===== src/rtl/combo_lock_pkg.sv =====
// combo_lock_pkg: shared types and width helpers for the sequential combination lock.
//   state_t        - lock FSM states
//   cnt_w()        - bits needed to index/hold values 0..n-1 (minimum 1)
//   DEF_*          - default parameter values used by the top and the interface
//   *_W, code_t    - widths and code storage type for the default configuration
package combo_lock_pkg;

   typedef enum logic [2:0] {
      IDLE,
      ENTRY,
      OPEN,
      PROGRAM,
      LOCKOUT
   } state_t;

   function automatic int cnt_w(input int n);
      return (n < 2) ? 1 : $clog2(n);
   endfunction

   localparam int DEF_DIGIT_W        = 3;
   localparam int DEF_NUM_DIGITS     = 4;
   localparam int DEF_MAX_FAIL       = 3;
   localparam int DEF_LOCKOUT_CYCLES = 16;
   localparam int DEF_RELOCK_CYCLES  = 64;

   localparam int PROGRESS_W = cnt_w(DEF_NUM_DIGITS + 1);
   localparam int FAIL_W     = cnt_w(DEF_MAX_FAIL + 1);
   localparam int TIMER_W    = cnt_w(DEF_LOCKOUT_CYCLES);

   typedef logic [DEF_DIGIT_W-1:0] code_t [DEF_NUM_DIGITS];

endpackage


===== src/rtl/combo_lock_seq_if.sv =====
// combo_lock_seq_if: user-side bus of the combination lock.
//   digit_in/digit_valid - strobed digit entry
//   clear                - abort entry / relock / abort programming
//   prog_en              - request program mode (honoured only while open)
//   unlocked/entering/lockout - status flags
//   progress             - digits accepted in the current sequence
//   fail_cnt             - consecutive failed attempts
// master drives the requests (switch/strobe decode), slave is the lock.
interface combo_lock_seq_if
   import combo_lock_pkg::*;
#(
   parameter int DIGIT_W    = DEF_DIGIT_W,
   parameter int NUM_DIGITS = DEF_NUM_DIGITS,
   parameter int MAX_FAIL   = DEF_MAX_FAIL
) ();

   logic [DIGIT_W-1:0]                   digit_in;
   logic                                 digit_valid;
   logic                                 clear;
   logic                                 prog_en;
   logic                                 unlocked;
   logic                                 entering;
   logic                                 lockout;
   logic [cnt_w(NUM_DIGITS + 1)-1:0]     progress;
   logic [cnt_w(MAX_FAIL + 1)-1:0]       fail_cnt;

   modport master (
      output digit_in, digit_valid, clear, prog_en,
      input  unlocked, entering, lockout, progress, fail_cnt
   );

   modport slave (
      input  digit_in, digit_valid, clear, prog_en,
      output unlocked, entering, lockout, progress, fail_cnt
   );

endinterface


===== src/rtl/combo_lock_timer.sv =====
// combo_lock_timer: loadable down-counter that stops at zero.
//   clk, rst  - clock, synchronous active-high reset (count -> 0)
//   load      - load load_val (wins over en)
//   en        - decrement while non-zero
//   zero      - count is zero
module combo_lock_timer #(
   parameter int W = 4
) (
   input  logic         clk,
   input  logic         rst,
   input  logic         load,
   input  logic [W-1:0] load_val,
   input  logic         en,
   output logic         zero
);

   logic [W-1:0] count;

   always_ff @(posedge clk) begin
      if (rst) begin
         count <= '0;
      end else if (load) begin
         count <= load_val;
      end else if (en && (count != '0)) begin
         count <= count - 1'b1;
      end
   end

   assign zero = (count == '0);

endmodule


===== src/rtl/combo_lock_seq.sv =====
// combo_lock_seq: parametrised sequential combination lock with failure
// counting, timed lockout and in-place code programming.
//   clk, rst - single clock, synchronous active-high reset
//   bus      - combo_lock_seq_if.slave (digit entry, clear, prog_en, status)
// Optional feature: define COMBO_LOCK_AUTO_RELOCK_EN to return from OPEN to
// IDLE after RELOCK_CYCLES cycles without digit_valid/prog_en activity.
module combo_lock_seq
   import combo_lock_pkg::*;
#(
   parameter int DIGIT_W        = DEF_DIGIT_W,
   parameter int NUM_DIGITS     = DEF_NUM_DIGITS,
   parameter int MAX_FAIL       = DEF_MAX_FAIL,
   parameter int LOCKOUT_CYCLES = DEF_LOCKOUT_CYCLES,
   parameter int RELOCK_CYCLES  = DEF_RELOCK_CYCLES
) (
   input logic              clk,
   input logic              rst,
   combo_lock_seq_if.slave  bus
);

   localparam int PW = cnt_w(NUM_DIGITS + 1);
   localparam int FW = cnt_w(MAX_FAIL + 1);
   localparam int IW = cnt_w(NUM_DIGITS);
   localparam int LW = cnt_w(LOCKOUT_CYCLES);

   if (MAX_FAIL < 1 || LOCKOUT_CYCLES < 1 || RELOCK_CYCLES < 1) begin : g_param_check
      $error("combo_lock_seq: MAX_FAIL, LOCKOUT_CYCLES and RELOCK_CYCLES must be >= 1");
   end

   state_t             state;
   logic [DIGIT_W-1:0] code   [NUM_DIGITS];
   logic [DIGIT_W-1:0] shadow [NUM_DIGITS];
   logic [PW-1:0]      progress;
   logic [FW-1:0]      fail_cnt;
   logic               match;
   logic               unlocked;
   logic               entering;
   logic               lockout;

   logic [IW-1:0]      idx;
   logic               accept;
   logic               last;
   logic               match_now;
   logic               fail_last;
   logic               lock_load;
   logic               lock_zero;
   logic               relock_zero;

   // IDLE behaves as ENTRY with progress 0 and a fresh (true) match flag.
   always_comb begin
      idx       = progress[IW-1:0];
      accept    = bus.digit_valid && !bus.clear && (state == IDLE || state == ENTRY);
      last      = (int'(progress) == NUM_DIGITS - 1);
      match_now = ((state == IDLE) || match) && (bus.digit_in == code[idx]);
      fail_last = (int'(fail_cnt) + 1 >= MAX_FAIL);
      lock_load = accept && last && !match_now && fail_last;
   end

   combo_lock_timer #(.W(LW)) u_lock_timer (
      .clk      (clk),
      .rst      (rst),
      .load     (lock_load),
      .load_val (LW'(LOCKOUT_CYCLES - 1)),
      .en       (state == LOCKOUT),
      .zero     (lock_zero)
   );

`ifdef COMBO_LOCK_AUTO_RELOCK_EN
   localparam int RW = cnt_w(RELOCK_CYCLES);
   logic relock_load;

   // Reload on every way into OPEN and on activity while OPEN; the counter
   // only runs in OPEN, so it stays frozen throughout PROGRAM.
   always_comb begin
      relock_load = (accept && last && match_now)
                 || (state == PROGRAM && (bus.clear || (bus.digit_valid && last)))
                 || (state == OPEN && !bus.clear && (bus.digit_valid || bus.prog_en));
   end

   combo_lock_timer #(.W(RW)) u_relock_timer (
      .clk      (clk),
      .rst      (rst),
      .load     (relock_load),
      .load_val (RW'(RELOCK_CYCLES - 1)),
      .en       (state == OPEN),
      .zero     (relock_zero)
   );
`else
   assign relock_zero = 1'b0;
`endif

   always_ff @(posedge clk) begin
      if (rst) begin
         state    <= IDLE;
         progress <= '0;
         fail_cnt <= '0;
         match    <= 1'b0;
         unlocked <= 1'b0;
         entering <= 1'b0;
         lockout  <= 1'b0;
         for (int i = 0; i < NUM_DIGITS; i++) begin
            code[i]   <= '0;
            shadow[i] <= '0;
         end
      end else begin
         case (state)
            IDLE, ENTRY: begin
               if (bus.clear && state == ENTRY) begin
                  // Abort is not a failure: fail_cnt is left alone.
                  state    <= IDLE;
                  progress <= '0;
                  entering <= 1'b0;
               end else if (accept) begin
                  match <= match_now;
                  if (last) begin
                     progress <= '0;
                     entering <= 1'b0;
                     if (match_now) begin
                        state    <= OPEN;
                        unlocked <= 1'b1;
                        fail_cnt <= '0;
                     end else if (fail_last) begin
                        state   <= LOCKOUT;
                        lockout <= 1'b1;
                     end else begin
                        state    <= IDLE;
                        fail_cnt <= fail_cnt + 1'b1;
                     end
                  end else begin
                     state    <= ENTRY;
                     entering <= 1'b1;
                     progress <= progress + 1'b1;
                  end
               end
            end
            OPEN: begin
               if (bus.clear) begin
                  state    <= IDLE;
                  unlocked <= 1'b0;
               end else if (bus.prog_en) begin
                  state    <= PROGRAM;
                  progress <= '0;
               end else if (relock_zero && !bus.digit_valid) begin
                  state    <= IDLE;
                  unlocked <= 1'b0;
               end
            end
            PROGRAM: begin
               if (bus.clear) begin
                  state    <= OPEN;
                  progress <= '0;
               end else if (bus.digit_valid) begin
                  shadow[idx] <= bus.digit_in;
                  if (last) begin
                     // The final digit bypasses the shadow so the whole code
                     // commits on the edge that samples it.
                     for (int i = 0; i < NUM_DIGITS; i++) begin
                        code[i] <= (i == int'(idx)) ? bus.digit_in : shadow[i];
                     end
                     state    <= OPEN;
                     progress <= '0;
                  end else begin
                     progress <= progress + 1'b1;
                  end
               end
            end
            LOCKOUT: begin
               if (lock_zero) begin
                  state    <= IDLE;
                  lockout  <= 1'b0;
                  fail_cnt <= '0;
               end
            end
            default: begin
               state    <= IDLE;
               progress <= '0;
               unlocked <= 1'b0;
               entering <= 1'b0;
               lockout  <= 1'b0;
            end
         endcase
      end
   end

   assign bus.unlocked = unlocked;
   assign bus.entering = entering;
   assign bus.lockout  = lockout;
   assign bus.progress = progress;
   assign bus.fail_cnt = fail_cnt;

endmodule


===== src/flat_wrapper.sv =====
// flat-port wrapper written by rule: the top's interface ports become plain ports
module combo_lock_seq_flat import combo_lock_pkg::*;
#(
   parameter int DIGIT_W        = DEF_DIGIT_W,
   parameter int NUM_DIGITS     = DEF_NUM_DIGITS,
   parameter int MAX_FAIL       = DEF_MAX_FAIL,
   parameter int LOCKOUT_CYCLES = DEF_LOCKOUT_CYCLES,
   parameter int RELOCK_CYCLES  = DEF_RELOCK_CYCLES
)
  (clk, rst, bus_digit_in, bus_digit_valid, bus_clear, bus_prog_en, bus_unlocked, bus_entering, bus_lockout, bus_progress, bus_fail_cnt);
  combo_lock_seq_if #(.DIGIT_W(DIGIT_W), .NUM_DIGITS(NUM_DIGITS), .MAX_FAIL(MAX_FAIL)) bus_i ();
  input logic clk;
  input logic rst;
  input wire logic [$bits(bus_i.digit_in)-1:0] bus_digit_in;
  input wire logic [$bits(bus_i.digit_valid)-1:0] bus_digit_valid;
  input wire logic [$bits(bus_i.clear)-1:0] bus_clear;
  input wire logic [$bits(bus_i.prog_en)-1:0] bus_prog_en;
  output wire logic [$bits(bus_i.unlocked)-1:0] bus_unlocked;
  output wire logic [$bits(bus_i.entering)-1:0] bus_entering;
  output wire logic [$bits(bus_i.lockout)-1:0] bus_lockout;
  output wire logic [$bits(bus_i.progress)-1:0] bus_progress;
  output wire logic [$bits(bus_i.fail_cnt)-1:0] bus_fail_cnt;
  assign bus_i.digit_in = bus_digit_in;
  assign bus_i.digit_valid = bus_digit_valid;
  assign bus_i.clear = bus_clear;
  assign bus_i.prog_en = bus_prog_en;
  assign bus_unlocked = bus_i.unlocked;
  assign bus_entering = bus_i.entering;
  assign bus_lockout = bus_i.lockout;
  assign bus_progress = bus_i.progress;
  assign bus_fail_cnt = bus_i.fail_cnt;
  combo_lock_seq #(.DIGIT_W(DIGIT_W), .NUM_DIGITS(NUM_DIGITS), .MAX_FAIL(MAX_FAIL), .LOCKOUT_CYCLES(LOCKOUT_CYCLES), .RELOCK_CYCLES(RELOCK_CYCLES)) u_core (.clk(clk), .rst(rst), .bus(bus_i));
endmodule

===== config.mk =====
export PLATFORM = ihp-sg13g2
export DESIGN_NAME = combo_lock_seq_flat
export DESIGN_NICKNAME = d
export VERILOG_FILES = /design/src/rtl/combo_lock_pkg.sv /design/src/rtl/combo_lock_seq_if.sv /design/src/rtl/combo_lock_timer.sv /design/src/rtl/combo_lock_seq.sv /design/src/flat_wrapper.sv
export SDC_FILE = /design/constraint.sdc
export NUM_CORES = 1
export LEC_CHECK = 0
export ABC_CLOCK_PERIOD_IN_PS = 1950
export BUFFER_PORTS_ARGS = -buffer_cell sg13g2_buf_2
export CAP_MARGIN = 10
export CORE_MARGIN = 25
export CORE_UTILIZATION = 24
export DETAILED_ROUTE_END_ITERATION = 8
export HOLD_SLACK_MARGIN = 0.08
export SYNTH_ARGS = -nofsm -noshare
export SYNTH_HDL_FRONTEND = slang
export SYNTH_SLANG_ARGS = --single-unit
export TNS_END_PERCENT = 5

===== constraint.sdc =====
create_clock -name clk -period 1.95 [get_ports clk]
set_input_delay 0.195 -clock clk [delete_from_list [all_inputs] [get_ports clk]]
set_output_delay 0.195 -clock clk [all_outputs]
set_load 0.1 [all_outputs]

; ---- After elaboration in Yosys (flattened, before gate mapping)
; Memory sizes are Yosys's and may differ from the RTL's. A register that Yosys moved wholly into a read port is not among the register bits.
; Cells that the tools add are included.
[op_classes]
n_eq_ne = 24
reduce_logical = 30
bitwise_logic = 9
n_addsub = 4
n_mux = 72
magnitude_cmp = 1
[op_table]
columns = operator, n
row1 = 3-bit two-way mux, 27
row2 = 32-bit by 3-bit >= comparator with 1-bit output (second input constant), 1
row3 = 1-bit two-way mux, 28
row4 = 3-bit one-hot mux with 4 select lines, 2
row5 = 2-bit two-way mux, 9
row6 = 6-bit AND reduction, 2
row7 = 2-bit by 1-bit inequality test with 1-bit output (second input constant), 5
row8 = 2-bit inequality test (second input constant), 5
row9 = 5-bit AND reduction, 2
row10 = 1-bit logical AND, 8
row11 = 4-bit two-way mux, 2
row12 = 7-bit AND reduction, 1
row13 = 3-bit by 2-bit equality test with 1-bit output (second input constant), 2
row14 = 3-bit equality test (second input constant), 2
row15 = 3-bit by 2-bit inequality test with 1-bit output (second input constant), 2
row16 = 3-bit inequality test (second input constant), 2
row17 = 1-bit one-hot mux with 3 select lines, 2
row18 = 2-bit OR reduction, 3
row19 = 3-bit OR reduction, 2
row20 = 1-bit NOT, 5
row21 = 2-bit equality test (first input constant), 2
row22 = 4-bit zero test, 1
row23 = 1-bit bitwise OR, 4
row24 = 2-bit one-hot mux with 2 select lines, 1
row25 = 17 further kinds, 20
[totals]
input_bits = 8
mem_bits_rw = 24
register_bits = 16
mem_count = 2
output_inout_bits = 8
[memory_table]
columns = name, depth, width, rd, rd_ports_with_merged_regs, write_ports, line_no
row1 = u_core.code, 4, 3, 1, 1, 4, combo_lock_seq.sv:31  ; logic [DIGIT_W-1:0] code [NUM_DIGITS];
row2 = u_core.shadow, 4, 3, 4, 0, 4, combo_lock_seq.sv:32  ; logic [DIGIT_W-1:0] shadow [NUM_DIGITS];

; ---- Logic depth before layout (Yosys ltp)
; Gate-level depths: netlist of run 1.
[logic_depth]
depth_word = 8
ltp_mapped = 7
ltp_nobuf = 5

; ---- Hierarchy
; From an unflattened synthesis of run 1, not the netlist that was laid out.
[unflattened]
cells_unflattened = 251
area_unflattened_um2 = 4219.8
[by_module_without_submodules]
columns = module, area_each_um2, cells_each, instances
row1 = combo_lock_seq, 3773.5, 222, 1
row2 = combo_lock_timer, 446.3, 29, 1

; ---- Worst setup path after synthesis of run 1
; OpenSTA, ideal clock, no wires.
[synth_path]
kind = register to register
start = register u_core.progress[0], in the netlist u_core.bus.progress[0]
end = register u_core.state[2]
synth_period_minus_slack_ps = 1339
n_path_buf = 1
stages_incl_launch_ff = 6
slack_ps = 611
setup_time_ps = 129
arrival_ps = 1210
cell_sequence = dfrbpq_1 > nand3b_1 > buf_2 > nor3_2 > nand3_1 > a21oi_1
[synth_between]
elab_chain_len = 5
[synth_rtl]
columns = element, line_no
row1 = "start, declared", combo_lock_seq.sv:33  ; logic [PW-1:0] progress;
row2 = "start signal, assigned", combo_lock_seq.sv:132  ; progress <= progress + 1'b1;
row3 = "start signal, assigned", combo_lock_seq.sv:163  ; progress <= progress + 1'b1;
row4 = 3-bit equality test (*), combo_lock_seq.sv:53  ; last = (int'(progress) == NUM_DIGITS - 1);
row5 = 3-bit two-way mux, combo_lock_seq.sv:115  ; if (last) begin
row6 = 3-bit two-way mux, combo_lock_seq.sv:113  ; end else if (accept) begin
row7 = 3-bit two-way mux, combo_lock_seq.sv:108  ; if (bus.clear && state == ENTRY) begin
row8 = 3-bit one-hot mux with 4 select lines, combo_lock_seq.sv:106  ; case (state)
row9 = "end signal, assigned", combo_lock_seq.sv:110  ; state <= IDLE;
row10 = "end signal, assigned", combo_lock_seq.sv:119  ; state <= OPEN;
row11 = "end signal, assigned", combo_lock_seq.sv:123  ; state <= LOCKOUT;
row12 = "end, declared", combo_lock_seq.sv:30  ; state_t state;
; Mark *: on every way between the ends. The rest lies on a longest branch, timed or not. The select of a mux whose other input is x is not followed.
; A chain may end at the register's enable or synchronous reset.

; ---- Worst setup path after layout of run 1
[layout_path]
start = register u_core.progress[0], in the netlist u_core.bus.progress[0]
end = register u_core.u_lock_timer.count[1]
[layout_between]
elab_chain_len = 5
[layout_rtl]
columns = element, line_no
row1 = 3-bit equality test (*), combo_lock_seq.sv:53
row2 = 1-bit logical AND (*) (3 in a row), combo_lock_seq.sv:56  ; lock_load = accept && last && !match_now && fail_last;
row3 = 4-bit two-way mux / 2-bit nonzero test (equally long branches), -
row4 = "end signal, assigned", combo_lock_timer.sv:23  ; count <= load_val;
row5 = "end signal, assigned", combo_lock_timer.sv:25  ; count <= count - 1'b1;
row6 = "end, declared", combo_lock_timer.sv:17  ; logic [W-1:0] count;
; Mark *: on every way between the ends. The rest lies on a longest branch, timed or not.

==> results of run 1 <==
==> synth_stat cells <==
| library cell | count |
|---|---|
| a21o_1 | 3 |
| o21ai_1 | 16 |
| xnor2_1 | 3 |
| inv_1 | 7 |
| mux4_1 | 3 |
| nand3b_1 | 2 |
| nor2b_1 | 6 |
| or4_1 | 2 |
| or2_1 | 5 |
| a221oi_1 | 2 |
| nand3_1 | 7 |
| mux2_1 | 13 |
| buf_2 | 5 |
| buf_1 | 5 |
| nor3_1 | 16 |
| nand4_1 | 1 |
| a22oi_1 | 4 |
| nor2_1 | 30 |
| tiehi | 1 |
| and2_1 | 9 |
| nor4_1 | 1 |
| a21oi_1 | 26 |
| buf_4 | 6 |
| and4_1 | 2 |
| and3_1 | 2 |
| nor3_2 | 1 |
| or3_1 | 1 |
| nand2_1 | 24 |
| dfrbpq_1 | 39 |
| nand2b_1 | 7 |
==> kinds of logic after synthesis <==
family | count (synthesis)
and+or+nand+nor | 116
muxes | 16
other | 1
DFF | 39
buffers and inverters | 23
AOI/OAI and AO/OA | 51
xor gates and xnor gates | 3
==> layout make-up <==
type / instances / area [um^2]
clock buffers: 9 / 130.6
clock inverters: 1 / 5.443
fillers: 1104 / 11570
inverters: 7 / 38.10
multi-input cells: 186 / 1891
flip-flops and latches: 39 / 1911
tie cells: 39 / 283.0
repair buffers: 27 / 223.2
==> through the flow <==
step | hold WS [ns] | std cells
2_1_floorplan | 0.2767 | 287
3_3_place_gp | 0.2786 | 298
3_5_place_dp | 0.2899 | 298
4_1_cts | 0.1071 | 308
5_1_grt | 0.09589 | 308
6_report | 0.1194 | 308
==> routing by layer <==
metal / up-vias / global-route usage [%]
Metal3: 18 / 5.230
Metal1: 969 / -
Metal2: 837 / 7.133
Metal4: 0 / 0
Metal5: - / 0
==> worst max-delay path: stages, from the launching register on <==
cell and delay (ns):
dfrbpq_1 0.25, nand3b_1 0.33, nor3_2 0.25, nand3_1 0.27, a21oi_1 0.12
==> sequential cells by signal (all words and copies together), names as in the netlist, named ones only <==
| name | flops |
|---|---|
| u_core.bus.fail_cnt | 2 |
| u_core.bus.entering | 1 |
| u_core.bus.lockout | 1 |
| u_core.match | 1 |
| u_core.shadow | 9 |
| u_core.bus.progress | 3 |
| u_core.bus.unlocked | 1 |
| u_core.u_lock_timer.count | 4 |
| u_core.state | 3 |
| u_core.code | 12 |
==> where the power goes <==
part / switching (mW) / internal (mW)
logic: 0.0795 / 0.0567
clock network: 0.177 / 0.170
registers: 0.00981 / 1.09
total: 0.267 / 1.32
==> path summary, 6_finish.rpt <==
kind                                        startpoint                           end  slack, ns  depth (start not counted)
worst max-delay path            u_core.bus.progress[0]  u_core.u_lock_timer.count[1]       0.61                          4
worst max register to register  u_core.bus.progress[0]  u_core.u_lock_timer.count[1]       0.61                          4
worst min register to register  u_core.bus.progress[2]        u_core.bus.progress[2]       0.29                          2
worst min-delay path                               rst  u_core.u_lock_timer.count[2]       0.12                          2
==> results.sh, run 1 <==
export IMPL_status="complete, no violations"
export IMPL_ys_seq_area_share_pct=47.58
export IMPL_drive_above_1_share_pct=8.117
export IMPL_clk_latency_ns=0.23
export IMPL_avgSynthCellArea_um2=16.13
export IMPL_synth_mux_area_share_pct=8.722
export IMPL_synth_cell_area_um2=4015
export IMPL_postCtsHoldBufs=0
export IMPL_wl_metal3_um=3170
export IMPL_min_period_ns=1.344
export IMPL_topRoutingLayerUsed="Metal4"
export IMPL_clock_sinks=39
export IMPL_firstDrtPassIters=4
export IMPL_wl_per_cell_um=22.04
export IMPL_dr_wl_metal4_um=60
export IMPL_rsz0062_at_grt="no"
export IMPL_cts_clk_slew_worst_paths_ns=0.04
export IMPL_drv_slew=0
export IMPL_worst_pin_slew_ns=0.3391
export IMPL_grt_pass1_vias=1901
export IMPL_finalSetupViolations=0
export IMPL_drv_cap=0
export IMPL_synth_compound_area_share_pct=12.24
export IMPL_via_count=1824
export IMPL_netlist_area_leader_share_pct=47.58
export IMPL_grtUsageTotal_pct=3.042
export IMPL_dp_hpwl_um=5225
export IMPL_worst_ep_required_time_ns=2.05
export IMPL_ys_types=30
export IMPL_relSlewSlack_pct=86.48
export IMPL_cts_repair_timing_setup_buffer_count=0
export IMPL_setup_tns_ns=0
export IMPL_startpoint_type="flop"
export IMPL_clock_path_buffers=2
export IMPL_grt_max_degree=9
export IMPL_synth_seq_cells=39
export IMPL_cts_resized=0
export IMPL_ant_nets=0
export IMPL_cts_inserted_buffers=9
export IMPL_crit_fanout=8
export IMPL_final_cell_mix="dfrbpq_1, tiehi, nor2_1"
export IMPL_antenna_found_initial=0
export IMPL_overflow=0
export IMPL_yosysTopAreaCell="dfrbpq_1"
export IMPL_fin_util_pct=27.93
export IMPL_crit_type="reg -> reg"
export IMPL_yosysWarnings=1
export IMPL_drc=0
export IMPL_fin_worst_skew_ns=0.005490
export IMPL_final_hold_viol_count=0
export IMPL_start_util_pct=25.02
export IMPL_insertedDiodeCount=0
export IMPL_synthCells=249
export IMPL_drtIter0Drc=121
export IMPL_cts_root_buf="buf_4"
export IMPL_h_tree_depth=3
export IMPL_final_area_um2=4482
export IMPL_synthSimpleGateAreaFrac_pct=25.03
export IMPL_areaGrowthSynthToFinish_pct=11.61
export IMPL_setup_slack_ns=0.6061
export IMPL_post_drt_via_cell_ratio=5.922
export IMPL_synth_comb_area_leader="simple AND/OR/NAND/NOR gates"
export IMPL_p_leak_nw=731.2
export IMPL_p_total_mw=1.589
export IMPL_synth_area_top_cells="dfrbpq_1, a21oi_1, mux2_1, nor2_1, nand2_1"
export IMPL_tritoncts="built"
export IMPL_critPathCaptureType="flop"
export IMPL_fp_dieW_um=179.3
export IMPL_dieArea_um2=32160
export IMPL_fmax_mhz=744.1
export IMPL_drv_fanout=0
export IMPL_placed_area_um2=4345
export IMPL_post_place_ws_ns=0.6207
export IMPL_grt_pass1_wl_um=11170
export IMPL_num_nets_final=317
export IMPL_die_y_um=179.3
export IMPL_arrival_ns=1.44
export IMPL_p_per_area_nw_per_um2=354.6
export IMPL_synth_xor_xnor_area_share_pct=1.085
export IMPL_irDropWorstVdd_uv=4599
export IMPL_core_um2=16050
export IMPL_gp_congestion=0.4514
export IMPL_fin_crit_sh_pct=68.92
export IMPL_taps=0
export IMPL_io_pins=16
export IMPL_routed_wl_um=6787
export IMPL_route_layer_metal2_wl_um=3556
export IMPL_rows=33
export IMPL_portBuffers=15
export IMPL_min_path_type="in -> reg"
(Power assumes the default switching activity.)
==> inputs of run 2 (changes only) <==
--- a/config.mk
+++ b/config.mk
@@ -5,7 +5,7 @@
 export SDC_FILE = /design/constraint.sdc
 export NUM_CORES = 1
 export LEC_CHECK = 0
-export ABC_CLOCK_PERIOD_IN_PS = 1950
+export ABC_CLOCK_PERIOD_IN_PS = 1380
 export BUFFER_PORTS_ARGS = -buffer_cell sg13g2_buf_2
 export CAP_MARGIN = 10
 export CORE_MARGIN = 25
==> constraint.sdc (replaced) <==
create_clock -name clk -period 1.38 [get_ports clk]
set_input_delay 0.138 -clock clk [delete_from_list [all_inputs] [get_ports clk]]
set_output_delay 0.138 -clock clk [all_outputs]
set_load 0.1 [all_outputs]
==> run 2 against run 1 <==
Net effect:
- die area is the same
- largest cell class unchanged
- sequential power is 42% higher
- final area increased by 0.69%
- first-iteration DRC count decreased by 9.1%
- combinational power up 40%
- count of clock-buffer cells in the layout is the same
- total power is 42% higher
- register-to-register slack got worse by 0.48 ns
- critical path type unchanged
- sequential cell count stayed put
- highest routed layer unchanged
- largest power group unchanged
- routed wire length up 0.87%
- setup slack lost 0.48 ns
==> results.sh, run 2 (synthesis gave the netlist of run 1 again) <==
export IMPL_core_um2=16050
export IMPL_n_fill_cell=1095
export IMPL_largest_reg_flops=12
export IMPL_via_count=1785
export IMPL_arrival_ns=1.36
export IMPL_max_stage_delay_ns=0.28
export IMPL_dieArea_um2=32160
export IMPL_cts_inserted_buffers=9
export IMPL_areaGrowthSynthToFinish_pct=12.38
export IMPL_die_y_um=179.3
export IMPL_critPathCaptureType="flop"
export IMPL_min_to="u_core.shadow[2][2]"
export IMPL_sw_frac_of_total_pct=17.04
export IMPL_final_hold_viol_count=0
export IMPL_pwr_share_clk_pct=22.1
export IMPL_min_path_type="in -> reg"
export IMPL_largest_register="u_core.code"
export IMPL_cts_clk_slew_worst_paths_ns=0.04
export IMPL_gp_congestion=0.4549
export IMPL_drv_slew=0
export IMPL_area_sequential_um2=1911
export IMPL_power_switching_mw=0.3836
export IMPL_finalSetupViolations=0
export IMPL_p_int_mw=1.867
export IMPL_status="complete, no violations"
export IMPL_postCtsHoldBufs=0
export IMPL_dp_cells=302
export IMPL_rsz0062_at_grt="no"
export IMPL_p_per_area_nw_per_um2=498.9
export IMPL_r2r_slack_ns=0.13
export IMPL_r2r_cells=5
export IMPL_worst_pin_slew_ns=0.2353
export IMPL_cts_repair_timing_setup_buffer_count=0
export IMPL_wl_per_cell_um=21.94
export IMPL_fp_dieW_um=179.3
export IMPL_io_pins=16
export IMPL_instances_no_fill=312
export IMPL_drive_above_1_share_pct=8.333
export IMPL_min_path_cells=3
export IMPL_cpLargestDelayFamily="simple AND/OR/NAND/NOR gates"
export IMPL_portBuffers=15
export IMPL_relSlewSlack_pct=90.62
export IMPL_grt_pass1_vias=1856
export IMPL_final_area_um2=4512
export IMPL_rows=33
export IMPL_h_tree_depth=3
export IMPL_clk_latency_ns=0.23
export IMPL_final_cell_mix="dfrbpq_1, tiehi, nor2_1"
export IMPL_r2r_end="u_core.u_lock_timer.count[1]"
export IMPL_antenna_found_initial=0
export IMPL_cts_root_buf="buf_4"
export IMPL_dr_wl_metal4_um=81
export IMPL_grt_max_degree=9
export IMPL_wl_metal3_um=3186
export IMPL_drc=0
export IMPL_drv_fanout=0
export IMPL_route_layer_metal2_wl_um=3578
export IMPL_critPathSlowestCell="dfrbpq_1"
export IMPL_irDropWorstVdd_uv=3173
export IMPL_insertedDiodeCount=0
export IMPL_p_seq_share_pct=69.4
export IMPL_tritoncts="built"
export IMPL_crit_fanout=5
export IMPL_fmax_mhz=799.7
export IMPL_grt_pass1_wl_um=11120
export IMPL_placed_area_um2=4376
export IMPL_drv_cap=0
export IMPL_min_period_ns=1.250
export IMPL_setup_tns_ns=0
export IMPL_min_from="bus_digit_in[2]"
export IMPL_worst_ep_required_time_ns=1.49
export IMPL_routed_wl_um=6846
export IMPL_fin_util_pct=28.12
export IMPL_p_leak_nw=732.5
export IMPL_taps=0
export IMPL_crit_type="reg -> reg"
export IMPL_start_util_pct=25.02
export IMPL_ant_nets=0
export IMPL_multi_input_area_um2=1891
export IMPL_firstDrtPassIters=6
export IMPL_fin_worst_skew_ns=0.005544
export IMPL_clock_path_buffers=2
export IMPL_grtUsageTotal_pct=3.076
export IMPL_fin_crit_sh_pct=90.62
export IMPL_clock_sinks=39
export IMPL_drtIter0Drc=110
export IMPL_power_frac_comb_pct=8.5
export IMPL_largestRegisters="u_core.code: 12 flops, u_core.shadow: 9 flops, u_core.u_lock_timer.count: 4 flops"
export IMPL_p_total_mw=2.251
export IMPL_cts_resized=0
export IMPL_crit_buf_inv=0
export IMPL_worstPathCellList="mux4_1 > xnor2_1 > nand4_1 > nand3_1 > a21oi_1"
export IMPL_dp_hpwl_um=5346
export IMPL_post_drt_via_cell_ratio=5.721
export IMPL_num_nets_final=321
export IMPL_startpoint_type="flop"
export IMPL_overflow=0
run 2: changes by cell type in the layout (fill, tap and decap cells not counted), sizes merged:
cell	change
buf	+4
run 2: worst register-to-register path, stage by stage, from the launching register on:
cell,delay [ns]
dfrbpq_1,0.28
mux4_1,0.29
xnor2_1,0.10
nand4_1,0.21
nand3_1,0.17
a21oi_1,0.09
run 2: power groups by stage:
stage          Clock, mW  Sequential, mW  Combinational [mW]
6_report           0.498            1.56               0.191
2_1_floorplan          0            1.60               0.129
5_1_grt            0.566            1.56               0.210
3_5_place_dp           0            1.58               0.191
3_3_place_gp           0            1.58               0.188
4_1_cts            0.520            1.56               0.191
run 2: per-layer routing:
metal	track usage (%)	up-vias	part of all wire, %
Metal5	0	-	0
Metal4	0.01418	0	1.2
Metal3	5.274	26	47
Metal2	7.218	774	52
Metal1	-	985	-
run 2: how the worst max path moves through the flow:
stage          cells past startpoint                      endpoint  slack (ns)              startpoint
2_1_floorplan                      5               u_core.state[2]        0.04  u_core.bus.progress[0]
3_3_place_gp                       5  u_core.u_lock_timer.count[1]        0.11                    flop
3_5_place_dp                       5  u_core.u_lock_timer.count[0]        0.09                    flop
4_1_cts                            5  u_core.u_lock_timer.count[1]        0.08                    flop
5_1_grt                            5  u_core.u_lock_timer.count[2]        0.01                    flop
6_report                           5  u_core.u_lock_timer.count[1]        0.13                    flop
run 2: final cells by class:
type / instances / share of cell area [%]
multi-input cells: 186 / 41.90
clock inverters: 1 / 0.1206
flip-flops and latches: 39 / 42.34
tie cells: 39 / 6.273
inverters: 7 / 0.8444
clock buffers: 9 / 2.895
repair buffers: 31 / 5.629
run 2: metrics by stage:
step	worst slack, ns	hold slack, ns
final	0.1295	0.1551
after global routing	0.009704	0.1427
after CTS	0.08331	0.1466
after detailed placement	0.09396	0.2800
after global placement	0.1121	0.2714
after floorplan	0.04109	0.2767
==> inputs of run 3 (changes only) <==
--- a/config.mk
+++ b/config.mk
@@ -5,7 +5,7 @@
 export SDC_FILE = /design/constraint.sdc
 export NUM_CORES = 1
 export LEC_CHECK = 0
-export ABC_CLOCK_PERIOD_IN_PS = 1380
+export ABC_CLOCK_PERIOD_IN_PS = 1500
 export BUFFER_PORTS_ARGS = -buffer_cell sg13g2_buf_2
 export CAP_MARGIN = 10
 export CORE_MARGIN = 25
==> constraint.sdc (replaced) <==
create_clock -name clk -period 1.5 [get_ports clk]
set_input_delay 0.15 -clock clk [delete_from_list [all_inputs] [get_ports clk]]
set_output_delay 0.15 -clock clk [all_outputs]
set_load 0.1 [all_outputs]
==> run 3 against run 2 <==
Net effect:
- fmax shrank 1.5%
- sequential cell count unchanged
- utilization decreased by 0.14 points
- critical path depth rose by 1
- routed wire length up 1.1%
- final cell count shrank 0.96%
- global-route usage barely moved
- combinational power is 8% lower
- first-iteration DRC count shrank 31%
- die area stayed put
- clock power shrank 7.8%
- register-to-register slack better by 0.10 ns
- largest power group unchanged
==> results.sh, run 3 (synthesis gave the netlist of run 1 again) <==
export IMPL_status="complete, no violations"
export IMPL_fmax_mhz=787.4
export IMPL_min_path_type="in -> reg"
export IMPL_p_total_mw=2.070
export IMPL_p_leak_nw=728.7
export IMPL_drv_cap=0
export IMPL_worst_pin_slew_ns=0.2586
export IMPL_drv_slew=0
export IMPL_via_count=1803
export IMPL_core_um2=16050
export IMPL_grtUsageTotal_pct=3.095
export IMPL_final_area_um2=4491
export IMPL_post_place_ws_ns=0.2186
export IMPL_cts_inserted_buffers=9
export IMPL_areaGrowthSynthToFinish_pct=11.84
export IMPL_dp_hpwl_um=5287
export IMPL_antenna_found_initial=0
export IMPL_num_nets_final=318
export IMPL_r2r_cells=6
export IMPL_crit_fanout=8
export IMPL_insertedDiodeCount=0
export IMPL_rows=33
export IMPL_routed_wl_um=6921
export IMPL_fin_crit_sh_pct=84.66
export IMPL_fin_util_pct=27.99
export IMPL_cp_common_cell="nor2_1"
export IMPL_h_tree_depth=3
export IMPL_tritoncts="built"
export IMPL_fin_worst_skew_ns=0.006299
export IMPL_clock_sinks=39
export IMPL_critPathCapture="u_core.code[2][1]"
export IMPL_final_hold_viol_count=0
export IMPL_irDropWorstVdd_uv=2738
export IMPL_portBuffers=15
export IMPL_io_pins=16
export IMPL_post_drt_via_cell_ratio=5.835
export IMPL_crit_buf_inv=1
export IMPL_crit_type="reg -> reg"
export IMPL_drtIter0Drc=76
export IMPL_rsz0062_at_grt="no"
export IMPL_start_util_pct=25.02
export IMPL_grt_pass1_vias=1811
export IMPL_gp_congestion=0.4497
export IMPL_die_y_um=179.3
export IMPL_setup_tns_ns=0
export IMPL_grt_pass1_wl_um=11250
export IMPL_finalSetupViolations=0
export IMPL_min_path_cells=2
export IMPL_crit_cells=6
export IMPL_largest_reg_flops=12
export IMPL_arrival_ns=1.37
export IMPL_wl_per_cell_um=22.40
export IMPL_max_stage_delay_ns=0.23
export IMPL_min_period_ns=1.270
export IMPL_clock_path_buffers=2
export IMPL_cpLargestDelayFamily="simple AND/OR/NAND/NOR gates"
export IMPL_postCtsHoldBufs=0
export IMPL_worstPathCellList="nor2b_1 > nand3_1 > nor2_1 > buf_2 > nor2_1 > nor3_1"
export IMPL_taps=0
export IMPL_critPathCaptureType="flop"
export IMPL_cts_resized=0
export IMPL_critPathSlowestCell="nor2_1"
export IMPL_placed_area_um2=4355
export IMPL_largestRegisters="u_core.code: 12 flops, u_core.shadow: 9 flops, u_core.u_lock_timer.count: 4 flops"
export IMPL_fp_dieW_um=179.3
export IMPL_setup_slack_ns=0.2300
export IMPL_critical_path_startpoint="u_core.state[1]"
export IMPL_dp_cells=299
export IMPL_startpoint_type="flop"
export IMPL_cts_clk_slew_worst_paths_ns=0.04
export IMPL_instances_no_fill=309
export IMPL_r2r_end="u_core.code[2][1]"
export IMPL_holdWs_ns=0.09328
export IMPL_grt_max_degree=9
export IMPL_ant_nets=0
export IMPL_worst_ep_required_time_ns=1.60
export IMPL_final_cell_mix="dfrbpq_1, tiehi, nor2_1"
export IMPL_relSlewSlack_pct=89.68
export IMPL_p_per_area_nw_per_um2=460.9
export IMPL_clk_latency_ns=0.23
export IMPL_firstDrtPassIters=4
export IMPL_r2r_slack_ns=0.23
export IMPL_n_fill_cell=1111
export IMPL_drc=0
export IMPL_overflow=0
export IMPL_dieArea_um2=32160
export IMPL_largest_register="u_core.code"
export IMPL_cts_root_buf="buf_4"
export IMPL_drv_fanout=0
export IMPL_drive_above_1_share_pct=8.414
export IMPL_reg2reg_from="u_core.state[1]"
export IMPL_cts_repair_timing_setup_buffer_count=0
## run 3: how the worst min path moves through the flow
stage                      startpoint                           end  slack, ns
5_1_grt                           rst  u_core.u_lock_timer.count[1]       0.08
4_1_cts                           rst  u_core.u_lock_timer.count[1]       0.09
2_1_floorplan       u_core.code[3][0]             u_core.code[3][0]       0.28
6_report                          rst  u_core.u_lock_timer.count[1]       0.09
3_5_place_dp   u_core.bus.progress[2]        u_core.bus.progress[2]       0.28
3_3_place_gp   u_core.bus.progress[2]        u_core.bus.progress[2]       0.28
## run 3: area by class of cell
type | count | area [um^2] | share of cell area (%)
clock buffers | 9 | 130.6 | 2.909
clock inverters | 1 | 5.443 | 0.1212
inverters | 7 | 38.10 | 0.8485
multi-input cells | 186 | 1891 | 42.10
flip-flops and latches | 39 | 1911 | 42.55
tie cells | 39 | 283.0 | 6.303
repair buffers | 28 | 232.2 | 5.172
## run 3: report_power, final
group	internal, mW	switching (mW)	total, mW
Combinational	0.0737	0.102	0.175
Sequential	1.42	0.0126	1.44
Clock	0.222	0.237	0.459
## run 3: metal layers
layer	track usage [%]	up-vias	wire length, um
Metal1	-	972	-
Metal3	5.329	19	3249
Metal5	0	-	0
Metal4	0	0	48
Metal2	7.246	812	3623
